`config.mk`:
```
export PLATFORM = ihp-sg13g2
export DESIGN_NAME = obstacle_spawner_flat
export DESIGN_NICKNAME = d
export VERILOG_FILES = /design/src/rtl/dino_pkg.sv /design/src/rtl/obstacle_spawner_if.sv /design/src/rtl/obstacle_slot.sv /design/src/rtl/obstacle_spawner.sv /design/src/flat_wrapper.sv
export SDC_FILE = /design/constraint.sdc
export NUM_CORES = 1
export LEC_CHECK = 0
export BUFFER_PORTS_ARGS = -buffer_cell sg13g2_buf_1
export CAP_MARGIN = 5
export CORE_MARGIN = 22
export CORE_UTILIZATION = 50
export CTS_CLUSTER_SIZE = 7
export DETAILED_ROUTE_END_ITERATION = 16
export GPL_ROUTABILITY_DRIVEN = 0
export PLACE_DENSITY = 0.71
export SYNTH_ARGS = -nofsm -noshare
export SYNTH_HDL_FRONTEND = slang
export SYNTH_HIERARCHICAL = 1
export SYNTH_SLANG_ARGS = --single-unit
```
`constraint.sdc`:
```
create_clock -name clk -period 1.5 [get_ports clk]
set_input_delay 0.3 -clock clk [delete_from_list [all_inputs] [get_ports clk]]
set_output_delay 0.3 -clock clk [all_outputs]
set_load 0.01 [all_outputs]
```
`src/rtl/dino_pkg.sv`:
```
// dino_pkg: shared obstacle types, spawner defaults and FSM encoding for the Dino game.
package dino_pkg;
    localparam logic [1:0] OBS_CACTUS_S = 2'b00;
    localparam logic [1:0] OBS_CACTUS_L = 2'b01;
    localparam logic [1:0] OBS_BIRD_LO  = 2'b10;
    localparam logic [1:0] OBS_BIRD_HI  = 2'b11;
    localparam int SPAWN_X_DEF = 159;
    localparam int MIN_GAP_DEF = 40;
    localparam logic [1:0] ST_IDLE  = 2'd0;
    localparam logic [1:0] ST_WAIT  = 2'd1;
    localparam logic [1:0] ST_SPAWN = 2'd2;
endpackage

```
`src/rtl/obstacle_spawner_if.sv`:
```
// obstacle_spawner_if: game control inputs, LFSR link and the two obstacle slot outputs.
interface obstacle_spawner_if #(
    parameter int RNG_BITS = 8,
    parameter int X_BITS   = 8
);
    logic                game_tick;
    logic                game_active;
    logic [2:0]          speed;
    logic [RNG_BITS-1:0] rand_data;
    logic                lfsr_enable;
    logic                obs0_valid;
    logic                obs1_valid;
    logic [X_BITS-1:0]   obs0_x;
    logic [X_BITS-1:0]   obs1_x;
    logic [1:0]          obs0_type;
    logic [1:0]          obs1_type;
    logic                spawn_pulse;

    modport master (
        input  game_tick, game_active, speed, rand_data,
        output lfsr_enable, obs0_valid, obs1_valid, obs0_x, obs1_x, obs0_type, obs1_type, spawn_pulse
    );
    modport slave (
        output game_tick, game_active, speed, rand_data,
        input  lfsr_enable, obs0_valid, obs1_valid, obs0_x, obs1_x, obs0_type, obs1_type, spawn_pulse
    );
endinterface

```
`src/rtl/obstacle_slot.sv`:
```
// obstacle_slot: one scrolling obstacle; load wins over move so a fresh spawn stays at the edge.
module obstacle_slot
    import dino_pkg::*;
#(
    parameter int X_BITS  = 8,
    parameter int SPAWN_X = SPAWN_X_DEF
) (
    input  logic              clk,
    input  logic              rst,
    input  logic              tick,
    input  logic              load,
    input  logic [1:0]        load_type,
    input  logic [X_BITS-1:0] step,
    input  logic              clear,
    output logic              valid,
    output logic [X_BITS-1:0] x,
    output logic [1:0]        obs_type
);
    always_ff @(posedge clk or posedge rst) begin
        if (rst) begin
            valid    <= 1'b0;
            x        <= '0;
            obs_type <= OBS_CACTUS_S;
        end else if (clear || (tick && !load && valid && x < step)) begin
            valid    <= 1'b0;
            x        <= '0;
            obs_type <= OBS_CACTUS_S;
        end else if (tick && load) begin
            valid    <= 1'b1;
            x        <= X_BITS'(SPAWN_X);
            obs_type <= load_type;
        end else if (tick && valid) begin
            x        <= x - step;
        end
    end
endmodule

```
`src/rtl/obstacle_spawner.sv`:
```
// obstacle_spawner: gap-timed spawn FSM feeding two scrolling obstacle slots from LFSR data.
module obstacle_spawner
    import dino_pkg::*;
#(
    parameter int X_BITS  = 8,
    parameter int SPAWN_X = SPAWN_X_DEF,
    parameter int MIN_GAP = MIN_GAP_DEF
) (
    input logic clk,
    input logic rst,
    obstacle_spawner_if.master bus
);
    logic [1:0]        state;
    logic [6:0]        gap_cnt;
    logic [6:0]        gap_load;
    logic              spawn_pulse;
    logic              tick;
    logic              do_spawn;
    logic              v0;
    logic              v1;
    logic [X_BITS-1:0] step;

    assign gap_load         = 7'(MIN_GAP) + {1'b0, bus.rand_data[5:0]};
    assign step             = X_BITS'(bus.speed) + X_BITS'(1);
    assign tick             = bus.game_active && bus.game_tick;
    // free-slot test uses pre-tick valids, so a slot emptied this tick waits one more
    assign do_spawn         = tick && state == ST_SPAWN && !(v0 && v1);
    assign bus.lfsr_enable  = bus.game_active;
    assign bus.spawn_pulse  = spawn_pulse;
    assign bus.obs0_valid   = v0;
    assign bus.obs1_valid   = v1;

    always_ff @(posedge clk or posedge rst) begin
        if (rst) begin
            state       <= ST_IDLE;
            gap_cnt     <= '0;
            spawn_pulse <= 1'b0;
        end else if (!bus.game_active) begin
            state       <= ST_IDLE;
            gap_cnt     <= '0;
            spawn_pulse <= 1'b0;
        end else begin
            spawn_pulse <= do_spawn;
            if (state == ST_IDLE) begin
                state   <= ST_WAIT;
                gap_cnt <= gap_load;
            end else if (tick && state == ST_WAIT) begin
                if (gap_cnt == 7'd1) state <= ST_SPAWN;
                else gap_cnt <= gap_cnt - 7'd1;
            end else if (do_spawn) begin
                state   <= ST_WAIT;
                gap_cnt <= gap_load;
            end
        end
    end

    obstacle_slot #(.X_BITS(X_BITS), .SPAWN_X(SPAWN_X)) u_slot0 (
        .clk(clk), .rst(rst), .tick(tick), .load(do_spawn && !v0),
        .load_type(bus.rand_data[7:6]), .step(step), .clear(!bus.game_active),
        .valid(v0), .x(bus.obs0_x), .obs_type(bus.obs0_type)
    );

    obstacle_slot #(.X_BITS(X_BITS), .SPAWN_X(SPAWN_X)) u_slot1 (
        .clk(clk), .rst(rst), .tick(tick), .load(do_spawn && v0),
        .load_type(bus.rand_data[7:6]), .step(step), .clear(!bus.game_active),
        .valid(v1), .x(bus.obs1_x), .obs_type(bus.obs1_type)
    );
endmodule

```
`src/flat_wrapper.sv`:
```
// flat-port wrapper written by rule: the top's interface ports become plain ports
module obstacle_spawner_flat import dino_pkg::*;
#(
    parameter int X_BITS  = 8,
    parameter int SPAWN_X = SPAWN_X_DEF,
    parameter int MIN_GAP = MIN_GAP_DEF
)
  (clk, rst, bus_game_tick, bus_game_active, bus_speed, bus_rand_data, bus_lfsr_enable, bus_obs0_valid, bus_obs1_valid, bus_obs0_x, bus_obs1_x, bus_obs0_type, bus_obs1_type, bus_spawn_pulse);
  obstacle_spawner_if #(.X_BITS(X_BITS)) bus_i ();
  input logic clk;
  input logic rst;
  input wire logic [$bits(bus_i.game_tick)-1:0] bus_game_tick;
  input wire logic [$bits(bus_i.game_active)-1:0] bus_game_active;
  input wire logic [$bits(bus_i.speed)-1:0] bus_speed;
  input wire logic [$bits(bus_i.rand_data)-1:0] bus_rand_data;
  output wire logic [$bits(bus_i.lfsr_enable)-1:0] bus_lfsr_enable;
  output wire logic [$bits(bus_i.obs0_valid)-1:0] bus_obs0_valid;
  output wire logic [$bits(bus_i.obs1_valid)-1:0] bus_obs1_valid;
  output wire logic [$bits(bus_i.obs0_x)-1:0] bus_obs0_x;
  output wire logic [$bits(bus_i.obs1_x)-1:0] bus_obs1_x;
  output wire logic [$bits(bus_i.obs0_type)-1:0] bus_obs0_type;
  output wire logic [$bits(bus_i.obs1_type)-1:0] bus_obs1_type;
  output wire logic [$bits(bus_i.spawn_pulse)-1:0] bus_spawn_pulse;
  assign bus_i.game_tick = bus_game_tick;
  assign bus_i.game_active = bus_game_active;
  assign bus_i.speed = bus_speed;
  assign bus_i.rand_data = bus_rand_data;
  assign bus_lfsr_enable = bus_i.lfsr_enable;
  assign bus_obs0_valid = bus_i.obs0_valid;
  assign bus_obs1_valid = bus_i.obs1_valid;
  assign bus_obs0_x = bus_i.obs0_x;
  assign bus_obs1_x = bus_i.obs1_x;
  assign bus_obs0_type = bus_i.obs0_type;
  assign bus_obs1_type = bus_i.obs1_type;
  assign bus_spawn_pulse = bus_i.spawn_pulse;
  obstacle_spawner #(.X_BITS(X_BITS), .SPAWN_X(SPAWN_X), .MIN_GAP(MIN_GAP)) u_core (.clk(clk), .rst(rst), .bus(bus_i));
endmodule
```
==> results of run 1 <==
-- worst min path at each step --
stage               slack, ns                       start  cells after the start                          to
global placement         0.28  u_core/u_slot1/obs_type[0]                      2  u_core/u_slot1/obs_type[0]
detailed placement       0.29  u_core/u_slot1/obs_type[1]                      2  u_core/u_slot1/obs_type[1]
floorplan                0.28           u_core/gap_cnt[6]                      2           u_core/gap_cnt[6]
CTS                      0.26            bus_rand_data[7]                      3  u_core/u_slot1/obs_type[1]
finish                   0.27            bus_rand_data[7]                      3  u_core/u_slot1/obs_type[1]
global route             0.25            bus_rand_data[7]                      3  u_core/u_slot1/obs_type[1]
-- per-stage QoR --
| stage | setup WS, ns | area [um^2] | TNS (ns) | total power, mW | hold WS (ns) |
|---|---|---|---|---|---|
| final | 0.0709 | 5750 | 0 | 1.83 | 0.269 |
| after global routing | -0.0344 | 5750 | -0.0571 | 1.91 | 0.250 |
| after CTS | 0.0172 | 5610 | 0 | 1.83 | 0.256 |
| after detailed placement | -0.245 | 5460 | -3.84 | 1.41 | 0.290 |
| after global placement | -0.172 | 5460 | -2.85 | 1.40 | 0.285 |
| after floorplan | 0.00460 | 4750 | 0 | 1.33 | 0.280 |
-- registers in the layout (all words and copies together) (netlist names) --
signal and cells:
u_core/u_slot1/obs_type 2, u_core/u_slot1/x 8, u_core/u_slot0/obs_type 2, u_core/u_slot1/valid 1
u_core/gap_cnt 7, u_core/u_slot0/valid 1, u_core/state 2, u_core/bus.spawn_pulse 1
u_core/u_slot0/x 8
-- final cells by class --
cell class	count	area, um^2	share of cell area, %
Sequential cell	32	1570	27.3
Clock buffer	9	131	2.27
Tie cell	34	247	4.29
Timing Repair Buffer	106	884	15.4
Inverter	19	103	1.80
Multi-Input combinational cell	277	2820	49.0
-- timing repair --
item	in CTS	in global routing
pin swaps	0	13
resized for setup	0	18
endpoints found under the setup margin	1	22
hold buffers	0	0
setup buffers	2	4
-- Yosys cell counts, types with 7 or more instances --
cell	n	area share (%)
o21ai_1	26	5.2
nand3_1	8	1.6
nand2_1	32	5.2
a221oi_1	10	3.2
nor3_1	19	3.8
xor2_1	8	2.6
a21oi_1	44	8.9
dfrbpq_1	32	35
inv_1	19	2.3
nand2b_1	16	3.2
a21o_1	9	2.5
and2_1	12	2.4
nor2_1	24	3.9
xnor2_1	7	2.3
nor2b_1	15	3.0
-- cell families (layout without fill, tap and decap cells) --
family / Yosys count / after routing / share of synthesized area, %
buffers and inverters: 26 / 134 / 3.74
XOR/XNOR: 15 / 15 / 4.83
AO/OA/AOI/OAI: 91 / 91 / 20.4
AND/OR/NAND/NOR: 169 / 169 / 35.3
flip-flops: 32 / 32 / 34.8
other: 1 / 34 / 0.161
multiplexers: 2 / 2 / 0.805
-- power breakdown --
| part | total (mW) | switching, mW | internal (mW) |
|---|---|---|---|
| Combinational | 0.223 | 0.126 | 0.0971 |
| Clock | 0.416 | 0.197 | 0.219 |
| Sequential | 1.19 | 0.0175 | 1.18 |
-- worst reg2reg max path, stage delays in order, from the launching register on --
cell      delay (ns)
dfrbpq_1        0.25
nor2b_1         0.16
buf_1           0.09
nand2_1         0.07
and3_1          0.10
a221oi_1        0.22
nor2_2          0.10
buf_2           0.09
buf_8           0.08
a21oi_1         0.06
-- per-layer routing --
| metal | part of all wire (%) | track usage (%) | vias up |
|---|---|---|---|
| Metal3 | 45 | 11.6 | 71 |
| Metal2 | 51 | 17.6 | 1234 |
| Metal4 | 3.8 | 0.265 | 0 |
| Metal5 | 0 | 0 | - |
| Metal1 | - | - | 1464 |
==> impl_metrics.csv, run 1 <==
group,metric,value,unit
timing,finalMaxSlewViolations,0,
logic_synthesis,yosys_warnings,6,
logic_synthesis,synth_cell_types,35,
timing,fin_worst_skew,0.00558,ns
critical_path,crit_type,"in2reg",
power_and_ir_drop,p_per_area,319,mW/mm^2
run,maxCapViolCount,0,
logic_synthesis,synth_area,0.00451,mm^2
clock_network,insertion_delay,0.22,ns
critical_path,cpPeakStageDelay,0.23,ns
floorplanning,rows,24,
detailed_routing,drcViolationCount,0,
placed_design,portBuffers,38,
clock_network,numCtsBuffers,9,
floorplanning,core-area,0.00858,mm^2
detailed_routing,drt_iter0_markers,168,
logic_synthesis,ys_seq_area_share,34.8,%
clock_network,root_buffer,"buf_4",
floorplanning,io_pins,39,
power_and_ir_drop,vdd_ir_drop_max,4060,uV
placed_design,dp_hpwl,7900,um
detailed_routing,wl_metal2,5060,um
global_route,grt_overflow_total,0,
finish,area_delta_synth_final,27.5,%
critical_path,crit_slowest_cell,"or4_1",
timing,max_slew_margin,90.0,%
detailed_routing,wl_per_cell,20.8,um
critical_path,critPathArrivalTime,1.52,ns
critical_path,path_buf_inv,4,
logic_synthesis,netlist_instances,336,
timing,max_freq,700,MHz
finish,num-nets-final,494,
detailed_routing,via_count,2769,
global_route,grt_pass1_wl,16100,um
clock_network,htree_levels,3,
global_route,grt_max_degree,9,
logic_synthesis,synth_ff_type,"dfrbpq_1",
finish,finalNonFillerCells,477,
global_route,grtUsageTotal,7.17,%
critical_path,crit_chain,"buf_16 -> nand2_2 -> xnor2_1 -> buf_8 -> nor2b_2 -> nor3_2 -> or4_1 -> a221oi_1 -> nor2_2 -> buf_2 -> buf_8 -> a21oi_1",
critical_path,end_kind,"flip-flop",
timing,period_minus_slack,1.43,ns
clock_network,cts_num_sinks,32,
critical_path,critPathLaunch,"bus_speed[0]",
detailed_routing,metal4_length,375,um
timing,rsz0062_at_grt,"yes",
finish,insertedDiodeCount,0,
critical_path,rrSetupSlack,0.15,ns
critical_path,worstSetupPathDepth,12,
floorplanning,design.die.area,0.0193,mm^2
critical_path,r2r-start,"u_core/u_slot0/x[3]",
floorplanning,start_util,52.5,%
clock_network,cts_tree,"built",
placed_design,dpl.cell_count,463,
detailed_routing,wl_metal3,4500,um
floorplanning,die_h,139,um
floorplanning,die_w,139,um
logic_synthesis,synth-seq-cells,32,
finish,n_fill_cell,480,
finish,layout_commonest_cell,"buf_1",
critical_path,cp.required,1.60,ns
global_route,antenna_found_initial,0,
floorplanning,n_tap_cell,0,
detailed_routing,ant_nets,0,
min_path,hold_path.class,"in2reg",
timing,post-route-period-util,95.3,%
finish,mostFrequentLayoutCells,"buf_1 (95), a21oi_1 (41), tielo (34)",
power_and_ir_drop,p_leak,196,nW
finish,drive_above_1_share,8.81,%
timing,drv_fanout,0,
logic_synthesis,synth_area_per_cell,13.4,um^2
critical_path,crit_family,"simple AND/OR/NAND/NOR gates",
timing,report.final.hold_viol_count,0,
run_status,status,"finished clean",
timing,finalSetupViolations,0,
clock_network,cts_max_path_buffers,2,
detailed_routing,dr.pass1.iters,4,
critical_path,crit_end,"u_core/u_slot0/x[3]",
detailed_routing,post_drt_via_cell_ratio,5.81,
critical_path,r2r-end,"u_core/u_slot0/x[3]",
critical_path,cp_max_fo,6,
clock_network,path_clk_slew,0.04,ns
finish,utilization,67.0,%
detailed_routing,wl,9930,um
timing,worstMarginPinSlew,0.250,ns
global_route,grt_pass1_vias,2762,
critical_path,crit_top_cell,"buf_8",
critical_path,setup.worst_path.start_class,"input pin",
critical_path,ff2ff_path_depth,9,
Power figures use the tool's default switching activity.
==> run 2, diff against run 1 <==
CAP_MARGIN = 20   (was 5)
CORE_UTILIZATION = 53   (was 50)
GPL_TIMING_DRIVEN = 1   (was not set)
PLACE_DENSITY = 0.75   (was 0.71)
==> impl_metrics.csv, run 2 (synthesis results as in run 1) <==
group,metric,value,unit
clock_network,insertion_delay,0.22,ns
global_route,grt_pass1_wl,15100,um
power_and_ir_drop,vdd_ir_drop_max,2320,uV
clock_network,path_clk_slew,0.04,ns
floorplanning,rows,24,
floorplanning,io_pins,39,
global_route,grtUsageTotal,7.31,%
critical_path,cp_max_fo,8,
floorplanning,die_h,136,um
detailed_routing,drcViolationCount,0,
clock_network,root_buffer,"buf_4",
min_path,hold_path.class,"in2reg",
critical_path,cp.required,1.59,ns
min_path,hold-path-endpoint,"u_core/u_slot1/obs_type[0]",
finish,multiInputGateArea,0.00277,mm^2
global_route,grt_overflow_total,0,
finish,insertedDiodeCount,0,
power_and_ir_drop,p_leak,187,nW
run,maxCapViolCount,0,
detailed_routing,drt_iter0_markers,143,
global_route,antenna_found_initial,0,
clock_network,cts_max_path_buffers,2,
timing,fin_worst_skew,0.00476,ns
finish,mostFrequentLayoutCells,"buf_1 (98), a21oi_1 (44), tielo (34)",
critical_path,r2r-end,"u_core/u_slot0/x[4]",
floorplanning,start_util,54.2,%
finish,num-nets-final,495,
critical_path,rrSetupSlack,0.13,ns
finish,layout_commonest_cell,"buf_1",
detailed_routing,wl,9510,um
timing,max_slew_margin,90.4,%
placed_design,portBuffers,38,
finish,drive_above_1_share,6.90,%
finish,finalNonFillerCells,478,
critical_path,setup.worst_path.start_class,"input pin",
detailed_routing,via_count,2728,
detailed_routing,ant_nets,0,
timing,period_minus_slack,1.45,ns
critical_path,critPathArrivalTime,1.53,ns
clock_network,cts_tree,"built",
timing,rsz0062_at_grt,"no",
critical_path,crit_type,"in2reg",
finish,utilization,68.0,%
detailed_routing,post_drt_via_cell_ratio,5.71,
placed_design,dpl.cell_count,459,
finish,regArea,0.00157,mm^2
run_status,status,"finished clean",
timing,fin_setup_tns,0,ns
floorplanning,die_w,136,um
clock_network,htree_levels,3,
power_and_ir_drop,p_per_area,323,mW/mm^2
detailed_routing,wl_per_cell,19.9,um
critical_path,end_kind,"flip-flop",
detailed_routing,dr.pass1.iters,4,
global_route,grt_pass1_vias,2603,
clock_network,numCtsBuffers,9,
min_path,worstHoldStart,"bus_rand_data[6]",
clock_network,cts_num_sinks,32,
critical_path,ff2ff_path_depth,8,
timing,finalSetupViolations,0,
timing,report.final.hold_viol_count,0,
timing,post-route-period-util,96.3,%
timing,fin_hold_ws,0.278,ns
timing,finalMaxSlewViolations,0,
finish,n_fill_cell,447,
timing,drv_fanout,0,
placed_design,dp_hpwl,7590,um
finish,area_delta_synth_final,25.4,%
timing,max_freq,692,MHz
timing,worstMarginPinSlew,0.240,ns
power_and_ir_drop,power,1.83,mW
critical_path,r2r-start,"u_core/u_slot0/x[3]",
min_path,worstHoldPathCells,3,
clock_network,cts_hold_buf,0,
finish,reg.largest.list,"u_core/u_slot0/x: 8 flops, u_core/u_slot1/x: 8 flops, u_core/gap_cnt: 7 flops",
floorplanning,core-area,0.00832,mm^2
floorplanning,n_tap_cell,0,
floorplanning,design.die.area,0.0186,mm^2
global_route,grt_max_degree,9,
[run 2: cell types whose count changed in the layout (fill, tap and decap cells not counted), sizes merged]
| cell | delta |
|---|---|
| buf | +1 |
[run 2: cell type report]
class	count	area share (%)
multi-input combinational	277	49.0
sequential	32	27.7
timing repair buffer	107	14.7
tie	34	4.37
clock buffer	9	2.31
inverter	19	1.83
[run 2: worst max-delay path, stage by stage]
cell and delay (ns):
buf_8 0.05, nand2_2 0.04, xnor2_1 0.11, buf_2 0.10, buf_1 0.08, nand2b_1 0.04, o21ai_1 0.07, or4_1 0.20
a221oi_1 0.20, nor2_2 0.15, buf_2 0.11, a21oi_1 0.08
[run 2: layer usage]
metal	GRT usage [%]	wire [um]	vias to the layer above
Metal1	-	-	1463
Metal2	19.1	5220	1196
Metal3	11.2	3980	69
Metal4	0	301	0
Metal5	0	0	-
[run 2: power breakdown]
part	switching [mW]	internal (mW)	total (mW)
combinational	0.121	0.0920	0.213
clock	0.201	0.219	0.420
sequential	0.0164	1.18	1.19
total	0.338	1.49	1.83
[run 2: through the flow]
stage / setup slack (ns) / area, um^2
detailed placement: -0.216 / 5400
global route: 0.00538 / 5650
floorplan: 0.00460 / 4750
global placement: -0.145 / 5400
finish: 0.0549 / 5650
CTS: 0.0109 / 5530
[run 2: how the worst max path moves through the flow]
stage | cells past startpoint | startpoint | end
final | 12 | bus_speed[0] | u_core/u_slot1/x[0]
after detailed placement | 11 | bus_speed[1] | u_core/u_slot0/x[5]
after floorplan | 8 | bus_speed[1] | u_core/u_slot0/x[7]
after CTS | 11 | bus_speed[1] | u_core/u_slot0/x[6]
after global placement | 11 | bus_speed[1] | u_core/u_slot0/x[5]
after global routing | 12 | bus_speed[1] | u_core/u_slot1/x[0]
[run 2: what timing repair did]
item | in CTS | in global routing
gates resized for setup | 0 | 9
setup buffers | 0 | 10
setup endpoints to repair | 0 | 17
